$ cat config.mk
export PLATFORM = asap7
export DESIGN_NAME = multicycle_control
export DESIGN_NICKNAME = d
export VERILOG_FILES = /design/src/rtl/multicycle_control.sv
export SDC_FILE = /design/constraint.sdc
export NUM_CORES = 1
export LEC_CHECK = 0
export BUFFER_PORTS_ARGS = -buffer_cell BUFx2_ASAP7_75t_R
export CORE_MARGIN = 1
export CORE_UTILIZATION = 43
export CORNER = BC
export CTS_CLUSTER_DIAMETER = 15
export CTS_CLUSTER_SIZE = 10
export DETAILED_ROUTE_END_ITERATION = 8
export PLACE_DENSITY = 0.78
export SLEW_MARGIN = 5
export SYNTH_ARGS = -nofsm -noshare
export SYNTH_HDL_FRONTEND = slang
export SYNTH_SLANG_ARGS = --single-unit
$ cat constraint.sdc
# times in ps, capacitances in fF
create_clock -name clk -period 138 [get_ports clk]
set_input_delay 13.8 -clock clk [delete_from_list [all_inputs] [get_ports clk]]
set_output_delay 13.8 -clock clk [all_outputs]
set_load 5 [all_outputs]
$ cat src/rtl/multicycle_control.sv
// multicycle_control: FSM sequencing fetch/decode/execute/memory/write-back for the 16-bit multicycle core
module multicycle_control #(
   parameter logic [15:0] RESET_PC = 16'h0000
) (
   input  logic        clk,
   input  logic        rst_n,
   input  logic [3:0]  opcode,
   input  logic        mem_ready,
   input  logic        zero,
   output logic [15:0] reset_pc,
   output logic        pc_write,
   output logic        pc_write_cond,
   output logic [1:0]  pc_src,
   output logic        ir_write,
   output logic        mem_req,
   output logic        mem_we,
   output logic        i_or_d,
   output logic        alu_src_a,
   output logic [1:0]  alu_src_b,
   output logic [2:0]  alu_op,
   output logic        ext_sel,
   output logic        reg_write,
   output logic        mem_to_reg,
   output logic        halted,
   output logic        illegal
);
   typedef enum logic [3:0] {
      FETCH, DECODE, EXEC_R, EXEC_I, MEM_ADDR, MEM_RD, MEM_WR,
      WB_ALU, WB_MEM, BRANCH, JUMP, HALT
   } state_t;

   localparam logic [3:0] OP_ADD  = 4'h0;
   localparam logic [3:0] OP_SUB  = 4'h1;
   localparam logic [3:0] OP_AND  = 4'h2;
   localparam logic [3:0] OP_OR   = 4'h3;
   localparam logic [3:0] OP_ADDI = 4'h4;
   localparam logic [3:0] OP_LW   = 4'h5;
   localparam logic [3:0] OP_SW   = 4'h6;
   localparam logic [3:0] OP_BEQZ = 4'h7;
   localparam logic [3:0] OP_J    = 4'h8;
   localparam logic [3:0] OP_LUI  = 4'h9;
   localparam logic [3:0] OP_HALT = 4'hF;

   localparam logic [2:0] ALU_ADD    = 3'd0;
   localparam logic [2:0] ALU_SUB    = 3'd1;
   localparam logic [2:0] ALU_PASS_B = 3'd4;

   typedef struct packed {
      logic       pc_write;
      logic       pc_write_cond;
      logic [1:0] pc_src;
      logic       ir_write;
      logic       mem_req;
      logic       mem_we;
      logic       i_or_d;
      logic       alu_src_a;
      logic [1:0] alu_src_b;
      logic [2:0] alu_op;
      logic       ext_sel;
      logic       reg_write;
      logic       mem_to_reg;
      logic       halted;
      logic       illegal;
   } ctl_t;

   state_t state, next;
   ctl_t   c;
   logic   unused_zero;

   // the zero flag is combined with pc_write_cond in the datapath, not here
   assign unused_zero = zero;
   assign reset_pc    = RESET_PC;

   // holding reset clears every control line immediately, abandoning any memory access
   assign {pc_write, pc_write_cond, pc_src, ir_write, mem_req, mem_we, i_or_d,
           alu_src_a, alu_src_b, alu_op, ext_sel, reg_write, mem_to_reg,
           halted, illegal} = rst_n ? c : '0;

   // state register, async reset into FETCH
   always_ff @(posedge clk or negedge rst_n) begin
      if (!rst_n) state <= FETCH;
      else        state <= next;
   end

   // next-state and control decode; Moore except the FETCH write gating and DECODE illegal flag
   always_comb begin
      c    = '0;
      next = state;
      case (state)
         FETCH: begin
            c.mem_req   = 1'b1;
            c.alu_src_b = 2'd1;
            c.alu_op    = ALU_ADD;
            c.ir_write  = mem_ready;
            c.pc_write  = mem_ready;
            next        = mem_ready ? DECODE : FETCH;
         end
         DECODE: begin
            c.alu_src_b = 2'd2;
            c.ext_sel   = 1'b1;
            c.alu_op    = ALU_ADD;
            case (opcode)
               OP_ADD, OP_SUB, OP_AND, OP_OR: next = EXEC_R;
               OP_ADDI, OP_LUI:               next = EXEC_I;
               OP_LW, OP_SW:                  next = MEM_ADDR;
               OP_BEQZ:                       next = BRANCH;
               OP_J:                          next = JUMP;
               OP_HALT:                       next = HALT;
               default: begin
                  next      = FETCH;
                  c.illegal = 1'b1;
               end
            endcase
         end
         EXEC_R: begin
            c.alu_src_a = 1'b1;
            c.alu_op    = opcode[2:0];
            next        = WB_ALU;
         end
         EXEC_I: begin
            c.alu_src_a = opcode != OP_LUI;
            c.alu_src_b = opcode == OP_LUI ? 2'd3 : 2'd2;
            c.ext_sel   = opcode != OP_LUI;
            c.alu_op    = opcode == OP_LUI ? ALU_PASS_B : ALU_ADD;
            next        = WB_ALU;
         end
         MEM_ADDR: begin
            c.alu_src_a = 1'b1;
            c.alu_src_b = 2'd2;
            c.ext_sel   = 1'b1;
            c.alu_op    = ALU_ADD;
            next        = opcode == OP_LW ? MEM_RD : MEM_WR;
         end
         MEM_RD: begin
            c.mem_req = 1'b1;
            c.i_or_d  = 1'b1;
            next      = mem_ready ? WB_MEM : MEM_RD;
         end
         MEM_WR: begin
            c.mem_req = 1'b1;
            c.mem_we  = 1'b1;
            c.i_or_d  = 1'b1;
            next      = mem_ready ? FETCH : MEM_WR;
         end
         WB_ALU: begin
            c.reg_write = 1'b1;
            next        = FETCH;
         end
         WB_MEM: begin
            c.reg_write  = 1'b1;
            c.mem_to_reg = 1'b1;
            next         = FETCH;
         end
         BRANCH: begin
            c.alu_src_a     = 1'b1;
            c.alu_src_b     = 2'd2;
            c.alu_op        = ALU_SUB;
            c.pc_write_cond = 1'b1;
            c.pc_src        = 2'd1;
            next            = FETCH;
         end
         JUMP: begin
            c.pc_write = 1'b1;
            c.pc_src   = 2'd2;
            next       = FETCH;
         end
         HALT: begin
            c.halted = 1'b1;
            next     = HALT;
         end
         default: next = FETCH;
      endcase
   end
endmodule

==> impl_metrics.env, run 1 <==
export IMPL_pin_count=43
export IMPL_top_layer_used="M5"
export IMPL_leakage_uw=0.0152
export IMPL_critPathLaunchType="flop"
export IMPL_setup_viol=23
export IMPL_status="finished with violations"
export IMPL_worstRegToRegCells=6
export IMPL_fin_skew_ps=1.09
export IMPL_die_width_um=7.14
export IMPL_io_buffers=25
export IMPL_hold_viol=0
export IMPL_power_frac_clock=0.040
export IMPL_start_util=0.460
export IMPL_drive_gt1_frac=0.649
export IMPL_reg_top3="state x4"
export IMPL_grt_pass1_vias=1166
export IMPL_grt_pass1_wl_um=540
export IMPL_drc=0
export IMPL_largest_reg_flops=4
export IMPL_gr_total_overflow=0
export IMPL_dr_wl_m3_um=184
export IMPL_drt_pass1_iter_count=2
export IMPL_p_switching_uw=479
export IMPL_combPwrFrac=0.878
export IMPL_netlist_area_um2=11.4
export IMPL_regMostFlops="state"
export IMPL_worst_slack_ps=-43.5
export IMPL_ir_drop_mv=22.2
export IMPL_fp_dieH_um=7.14
export IMPL_async_flop_share=1.00
export IMPL_syn_inst=109
export IMPL_hp_class="in2async"
export IMPL_r2r_slack_ps=-32
export IMPL_power_share_switching=0.419
export IMPL_power_internal_uw=664
export IMPL_syn_area_per_cell_um2=0.104
export IMPL_nFillCells=113
export IMPL_arrival_ps=168
export IMPL_die_area_um2=51.0
export IMPL_critical_path_max_fanout=6
export IMPL_r2r_start="state[2]$_DFF_PN0_"
export IMPL_path_clk_slew_ps=7
export IMPL_clockBufferDepth=2
export IMPL_synth_simple_gate_area_frac=0.362
export IMPL_synth_cell_types=35
export IMPL_power_density_nw_per_um2=57500
export IMPL_relSlewSlack=0.883
export IMPL_fmax_ghz=5.51
export IMPL_syn_to_final_growth_pct=75.0
export IMPL_clock_root_buffer="BUFx2"
export IMPL_core_um2=24.7
export IMPL_mostFrequentLayoutCells="BUFx6f, BUFx3, TIELOx1"
export IMPL_place_inst=191
export IMPL_tightest_slew_ps=37.4
export IMPL_ys_seq_area_frac=0.134
export IMPL_synthFlopType="DFFASRHQNx1"
export IMPL_clock_sinks=4
export IMPL_worstSetupPathType="reg2out"
export IMPL_wl_m4_um=36
export IMPL_drtAntennaViolNets=0
export IMPL_row_count=18
export IMPL_cp_required_ps=124
export IMPL_synthAdderAreaFrac=0.0116
export IMPL_synth_compound_area_frac=0.234
export IMPL_clock_latency_ps=25
export IMPL_yosysWarningCount=1
export IMPL_wl_um=351
export IMPL_r2r_end="state[1]$_DFF_PN0_"
export IMPL_final_common_cell="BUFx6f"
export IMPL_vias=1235
export IMPL_setup_tns_final_ps=-807
export IMPL_cts_buffers=3
export IMPL_routedWlPerCell_um=1.72
export IMPL_place_ws_ps=-23.8
export IMPL_failed_checks="negative setup slack"
export IMPL_rsz0062_at_grt="true"
export IMPL_dp_hpwl_um=248
export IMPL_worst_setup_path_end_kind="output port"
export IMPL_vias_per_cell=6.05
export IMPL_power_frac_seq=0.082
export IMPL_synth_xor_area_frac=0.0295
export IMPL_synth_comb_area_leader="simple AND/OR/NAND/NOR gates"
export IMPL_routedLengthm2_um=111
export IMPL_gp_congestion=0.514
export IMPL_slew_viol_final=0
export IMPL_first_iter_violations=18
export IMPL_cts_max_level=1
export IMPL_cap_violations=0
export IMPL_fin_crit_ps=182
export IMPL_timing_final_crit_share=1.32
export IMPL_synth_seq_cells=4
export IMPL_fin_nets=178
export IMPL_grt_max_degree=8
export IMPL_n_antenna_cell=0
export IMPL_grt_usage=0.0844
export IMPL_cts_tree="done"
export IMPL_fin_cells=204
==> routing by layer <==
layer  vias to the layer above  track usage
M1                         460            -
M2                         646        0.163
M3                         103        0.192
M4                          26       0.0174
M5                           0       0.0347
M6                           0            0
M7                           -            0
==> power groups by stage <==
stage | sequential (uW) | combinational, uW | clock, uW
after floorplan | 93.2 | 580 | 0
after global placement | 89.4 | 770 | 0
after detailed placement | 90.0 | 778 | 0
after CTS | 94.0 | 963 | 45.8
after global routing | 95.2 | 1030 | 48.0
final | 93.7 | 1000 | 45.9
==> synth_stat cells, drive strengths merged (2+ instances only) <==
cell type / number / area [um2]
BUF: 24 / 1.98
AND3: 13 / 1.27
AO21: 12 / 1.06
INV: 11 / 0.539
AND2: 10 / 0.933
AND4: 5 / 0.569
DFFASRHQN: 4 / 1.52
NOR2: 4 / 0.350
OA211: 4 / 0.467
AO221: 3 / 0.437
OA21: 3 / 0.306
AND5: 2 / 0.408
OR3: 2 / 0.175
OR4: 2 / 0.233
==> final cells by class <==
| cell class | instances | area (um2) | share of cell area |
|---|---|---|---|
| tie cells | 20 | 0.875 | 0.0440 |
| multi-input cells | 68 | 8.60 | 0.433 |
| repair buffers | 62 | 7.00 | 0.352 |
| inverters | 11 | 0.612 | 0.0308 |
| clock buffers | 3 | 0.219 | 0.0110 |
| well taps | 36 | 1.05 | 0.0528 |
| flip-flops and latches | 4 | 1.52 | 0.0763 |
==> logic make-up (layout without fill, tap and decap cells) <==
logic type | count (synthesis) | count (layout)
adder cells (fa/ha/maj) | 1 | 1
other | 2 | 20
XOR/XNOR | 2 | 2
flip-flops | 4 | 4
buffers and inverters | 35 | 76
AND/OR/NAND/NOR | 40 | 40
AO/OA/AOI/OAI | 25 | 25
==> critical path, cell delays in order, from the launching register on <==
cell and delay (ps):
DFFASRHQNx1 50, INVx2 20, NAND2x1 12, OR4x2 33, AOI21x1 9, BUFx3 17
==> stage by stage <==
step                 util  area [um2]  power (uW)  hold slack (ps)
CTS                 0.787        19.4        1100             2.71
finish              0.806        19.9        1140             2.46
global placement    0.665        16.4         860             19.1
detailed placement  0.665        16.4         868             19.2
floorplan               -        13.0         673            -3.10
global route        0.806        19.9        1170             2.87
==> worst max path at each step <==
stage	from	endpoint	slack, ps
after detailed placement	state[1]$_DFF_PN0_	ext_sel	-24
after global routing	state[1]$_DFF_PN0_	ext_sel	-47
after CTS	state[2]$_DFF_PN0_	mem_req	-42
final	state[1]$_DFF_PN0_	ext_sel	-44
after global placement	state[1]$_DFF_PN0_	ext_sel	-23
after floorplan	state[1]$_DFF_PN0_	alu_op[0]	-8
==> what timing repair did <==
item | in CTS | in global routing
gates cloned | 2 | 0
hold buffers | 1 | 0
endpoints found under the setup margin | 23 | 23
pin swaps | 14 | 8
hold endpoints to repair | 4 | 0
resized for setup | 66 | 8
setup buffers | 5 | 3
Note: power is estimated with default switching activity, not from simulation.
==> run 2, diff against run 1 <==
MAX_ROUTING_LAYER = M5   (was unset)
==> impl_metrics.env, run 2 (same netlist as run 1, synthesis figures left out) <==
export IMPL_status="finished with violations"
export IMPL_failed_checks="negative setup slack"
export IMPL_worst_slack_ps=-44.9
export IMPL_drtAntennaViolNets=0
export IMPL_tightest_slew_ps=37.9
export IMPL_timing_final_crit_share=1.33
export IMPL_path_cells="BUFx6f -> AND2x4 -> AND3x4 -> AO21x2 -> BUFx6f"
export IMPL_relSlewSlack=0.881
export IMPL_fin_crit_ps=183
export IMPL_routedWlPerCell_um=1.71
export IMPL_mostFrequentLayoutCells="BUFx3, BUFx6f, TIELOx1"
export IMPL_place_inst=191
export IMPL_cts_max_level=1
export IMPL_clock_sinks=4
export IMPL_fmax_ghz=5.47
export IMPL_grt_pass1_wl_um=540
export IMPL_critical_path_max_fanout=5
export IMPL_grt_max_degree=8
export IMPL_worst_setup_path_end_kind="output port"
export IMPL_largest_reg_flops=4
export IMPL_arrival_ps=169
export IMPL_cap_violations=0
export IMPL_power_density_nw_per_um2=57300
export IMPL_cp_slowest_cell="DFFASRHQNx1"
export IMPL_grt_usage=0.109
export IMPL_cp_required_ps=124
export IMPL_reg_top3="state x4"
export IMPL_fin_nets=179
export IMPL_final_core_utilization=0.807
export IMPL_wl_m4_um=27
export IMPL_cpMostUsedCell="BUFx6f"
export IMPL_drive_gt1_frac=0.651
export IMPL_n_antenna_cell=0
export IMPL_cts_buffers=3
export IMPL_row_count=18
export IMPL_drt_pass1_iter_count=2
export IMPL_hold_viol=0
export IMPL_fp_dieH_um=7.14
export IMPL_leakage_uw=0.0153
export IMPL_drc=0
export IMPL_pin_count=43
export IMPL_gr_total_overflow=0
export IMPL_path_clk_slew_ps=8
export IMPL_io_buffers=25
export IMPL_wl_um=350
export IMPL_gp_congestion=0.570
export IMPL_grt_pass1_vias=1200
export IMPL_fin_skew_ps=1.15
export IMPL_timing_hold_ws_ps=2.02
export IMPL_die_area_um2=51.0
export IMPL_ir_drop_mv=23.1
export IMPL_worstSetupPathType="reg2out"
export IMPL_clock_root_buffer="BUFx2"
export IMPL_die_width_um=7.14
export IMPL_r2r_slack_ps=-31
export IMPL_hp_class="in2async"
export IMPL_nFillCells=120
export IMPL_critPathLaunchType="flop"
export IMPL_routedLengthm2_um=115
export IMPL_dr_wl_m3_um=193
export IMPL_rsz0062_at_grt="true"
export IMPL_fin_cells=205
export IMPL_syn_to_final_growth_pct=75.4
export IMPL_core_um2=24.7
export IMPL_slew_viol_final=0
export IMPL_cts_tree="done"
export IMPL_clock_latency_ps=25
export IMPL_first_iter_violations=30
export IMPL_vias=1204
export IMPL_vias_per_cell=5.87
export IMPL_start_util=0.460
export IMPL_slowest_delay_ps=52
export IMPL_setup_viol=23
export IMPL_clockBufferDepth=2
export IMPL_dp_hpwl_um=252
export IMPL_regMostFlops="state"
run 2: changes by cell type in the layout (fill, tap and decap cells not counted), sizes merged:
cell  before  now
BUF       65   66
run 2: worst paths after layout:
| kind | start | end | cells after the start |
|---|---|---|---|
| max | state[2]$_DFF_PN0_ | alu_op[0] | 5 |
| min | rst_n | state[0]$_DFF_PN0_ | 2 |
| max reg2reg | state[1]$_DFF_PN0_ | state[0]$_DFF_PN0_ | 6 |
| min reg2reg | state[3]$_DFF_PN0_ | state[2]$_DFF_PN0_ | 3 |
| max in group asynchronous | rst_n | state[1]$_DFF_PN0_ | 2 |
| min in group clk | mem_ready | state[3]$_DFF_PN0_ | 4 |
run 2: layout make-up:
class	instances	area, um2	area share
multi-input combinational	68	8.60	0.432
timing repair buffer	63	7.04	0.354
sequential	4	1.52	0.0761
tap	36	1.05	0.0527
tie	20	0.875	0.0439
inverter	11	0.612	0.0307
clock buffer	3	0.219	0.0110
run 2: per-stage QoR:
stage	instance area, um2	TNS [ps]	setup slack (ps)	total power [uW]
4_1_cts	19.4	-756	-42.0	1100
2_1_floorplan	13.0	-58.9	-7.92	673
3_5_place_dp	16.4	-299	-23.8	870
5_1_grt	19.9	-904	-48.8	1170
6_report	19.9	-825	-44.9	1140
3_3_place_gp	16.4	-272	-22.7	860
run 2: layer usage:
layer	part of all wire	GRT usage
M2	0.33	0.157
M3	0.55	0.197
M4	0.077	0.0141
M5	0.040	0.0321
M6	0	-
M7	0	-
run 2: critical path, delay by kind of cell, from the launching register on:
kind                   cells  cell delay, ps
AND/OR/NAND/NOR            2              36
flip-flops                 1              52
AO/OA/AOI/OAI              1              19
buffers and inverters      2              35
run 2: what timing repair did:
action | 4_1_cts | 5_1_grt
hold endpoints to repair | 4 | 0
endpoints found under the setup margin | 23 | 23
resized for setup | 64 | 12
gates cloned | 2 | 0
setup buffers | 5 | 4
pin swaps | 11 | 8
hold buffers | 1 | 0
run 2: where the power goes:
group | switching (uW) | internal (uW)
combinational | 440 | 559
clock | 17.9 | 28.6
sequential | 22.7 | 72.6
total | 481 | 660
==> run 3, diff against run 2 <==
CORE_ASPECT_RATIO = 0.7   (was unset)
CORE_UTILIZATION = 44   (was 43)
CTS_BUF_LIST = BUFx8_ASAP7_75t_R   (was unset)
PLACE_DENSITY = 0.79   (was 0.78)
==> impl_metrics.env, run 3 (same netlist as run 1, synthesis figures left out) <==
export IMPL_status="finished with violations"
export IMPL_failed_checks="negative setup slack"
export IMPL_dp_hpwl_um=241
export IMPL_p_switching_uw=485
export IMPL_place_ws_ps=-23.9
export IMPL_die_width_um=8.07
export IMPL_setup_viol=23
export IMPL_fin_area_um2=20.2
export IMPL_gp_congestion=0.592
export IMPL_slew_viol_final=0
export IMPL_relSlewSlack=0.899
export IMPL_clock_latency_ps=30
export IMPL_timing_hold_ws_ps=7.36
export IMPL_worst_slack_ps=-49.7
export IMPL_drtAntennaViolNets=0
export IMPL_clock_sinks=4
export IMPL_arrival_ps=174
export IMPL_first_iter_violations=19
export IMPL_vias=1269
export IMPL_clock_root_buffer="BUFx8"
export IMPL_cts_buffers=3
export IMPL_grt_usage=0.113
export IMPL_routedWlPerCell_um=1.82
export IMPL_wl_m4_um=43
export IMPL_grt_pass1_wl_um=541
export IMPL_wl_um=369
export IMPL_grt_max_degree=8
export IMPL_fin_crit_ps=188
export IMPL_drc=0
export IMPL_fin_nets=183
export IMPL_hold_viol=0
export IMPL_critPathLaunchType="flop"
export IMPL_placed_area_um2=16.1
export IMPL_hp_class="in2async"
export IMPL_clockBufferDepth=2
export IMPL_n_antenna_cell=0
export IMPL_worst_setup_path_end_kind="output port"
export IMPL_nFillCells=103
export IMPL_core_um2=24.3
export IMPL_fin_skew_ps=0.363
export IMPL_cap_violations=0
export IMPL_power_density_nw_per_um2=60800
export IMPL_dr_wl_m3_um=177
export IMPL_timing_final_crit_share=1.36
export IMPL_tightest_slew_ps=32.3
export IMPL_fp_dieH_um=6.25
export IMPL_final_common_cell="BUFx3"
export IMPL_leakage_uw=0.0156
export IMPL_die_area_um2=50.5
export IMPL_cts_max_level=1
export IMPL_power_internal_uw=741
export IMPL_worstRegToRegCells=7
export IMPL_start_util=0.468
export IMPL_vias_per_cell=6.25
export IMPL_path_clk_slew_ps=6
export IMPL_power_frac_clock=0.095
export IMPL_routedLengthm2_um=126
export IMPL_io_buffers=25
export IMPL_rsz0062_at_grt="true"
export IMPL_grt_pass1_vias=1141
export IMPL_combPwrFrac=0.829
export IMPL_largest_reg_flops=4
export IMPL_reg_top3="state x4"
export IMPL_pin_count=43
export IMPL_cp_required_ps=124
export IMPL_mostFrequentLayoutCells="BUFx3, BUFx6f, TIELOx1"
export IMPL_row_count=15
export IMPL_cts_tree="done"
export IMPL_ir_drop_mv=11.1
export IMPL_regMostFlops="state"
export IMPL_critical_path_max_fanout=6
export IMPL_power_frac_seq=0.076
export IMPL_fmax_ghz=5.33
export IMPL_drive_gt1_frac=0.659
export IMPL_syn_to_final_growth_pct=77.5
export IMPL_power_share_switching=0.395
export IMPL_worstSetupPathType="reg2out"
export IMPL_setup_tns_final_ps=-903
export IMPL_gr_total_overflow=0
export IMPL_drt_pass1_iter_count=2
run 3: changes by cell type in the layout (fill, tap and decap cells not counted), sizes merged:
cell  previous run  this run
BUF             66        70
run 3: repair_timing:
action | CTS | global route
endpoints found under the setup margin | 23 | 23
setup buffers | 8 | 6
gates cloned | 2 | 0
gates resized for setup | 61 | 7
hold buffers | 1 | 0
endpoints found under the hold margin | 4 | 0
pin swaps | 8 | 8
run 3: through the flow:
| step | util | power (uW) | std cells |
|---|---|---|---|
| finish | 0.831 | 1230 | 203 |
| global route | 0.831 | 1250 | 203 |
| CTS | 0.800 | 1150 | 197 |
| detailed placement | 0.662 | 850 | 183 |
| global placement | 0.662 | 845 | 183 |
| floorplan | - | 673 | 127 |
run 3: worst paths after layout:
check | slack, ps | start | end
max | -50 | state[1]$_DFF_PN0_ | alu_op[0]
min | 7 | rst_n | state[1]$_DFF_PN0_
max reg2reg | -40 | state[1]$_DFF_PN0_ | state[0]$_DFF_PN0_
min reg2reg | 76 | state[2]$_DFF_PN0_ | state[2]$_DFF_PN0_
max in group asynchronous | 118 | rst_n | state[3]$_DFF_PN0_
min in group clk | 25 | mem_ready | state[3]$_DFF_PN0_
run 3: power by group through the flow:
stage	combinational, uW	clock [uW]	sequential, uW
global placement	755	0	90.8
detailed placement	758	0	91.7
floorplan	580	0	93.2
CTS	942	118	91.9
global route	1040	119	93.6
finish	1020	117	93.0
run 3: cell type report:
type | instances | area [um2] | share of cell area
tie cells | 20 | 0.875 | 0.0434
clock buffers | 3 | 0.525 | 0.0260
well taps | 30 | 0.875 | 0.0434
flip-flops and latches | 4 | 1.52 | 0.0752
repair buffers | 67 | 7.22 | 0.358
inverters | 11 | 0.612 | 0.0304
multi-input cells | 68 | 8.54 | 0.424
run 3: worst max-delay path, stage by stage (launching register included):
cell and delay, ps:
DFFASRHQNx1 49, INVx2 20, AND2x4 20, AND3x4 21, AO21x2 17, BUFx6f 13
run 3: layer usage:
metal / GRT usage / share of wire
M7: - / 0
M3: 0.196 / 0.48
M2: 0.173 / 0.34
M5: 0.0296 / 0.057
M4: 0.0219 / 0.12
M6: - / 0
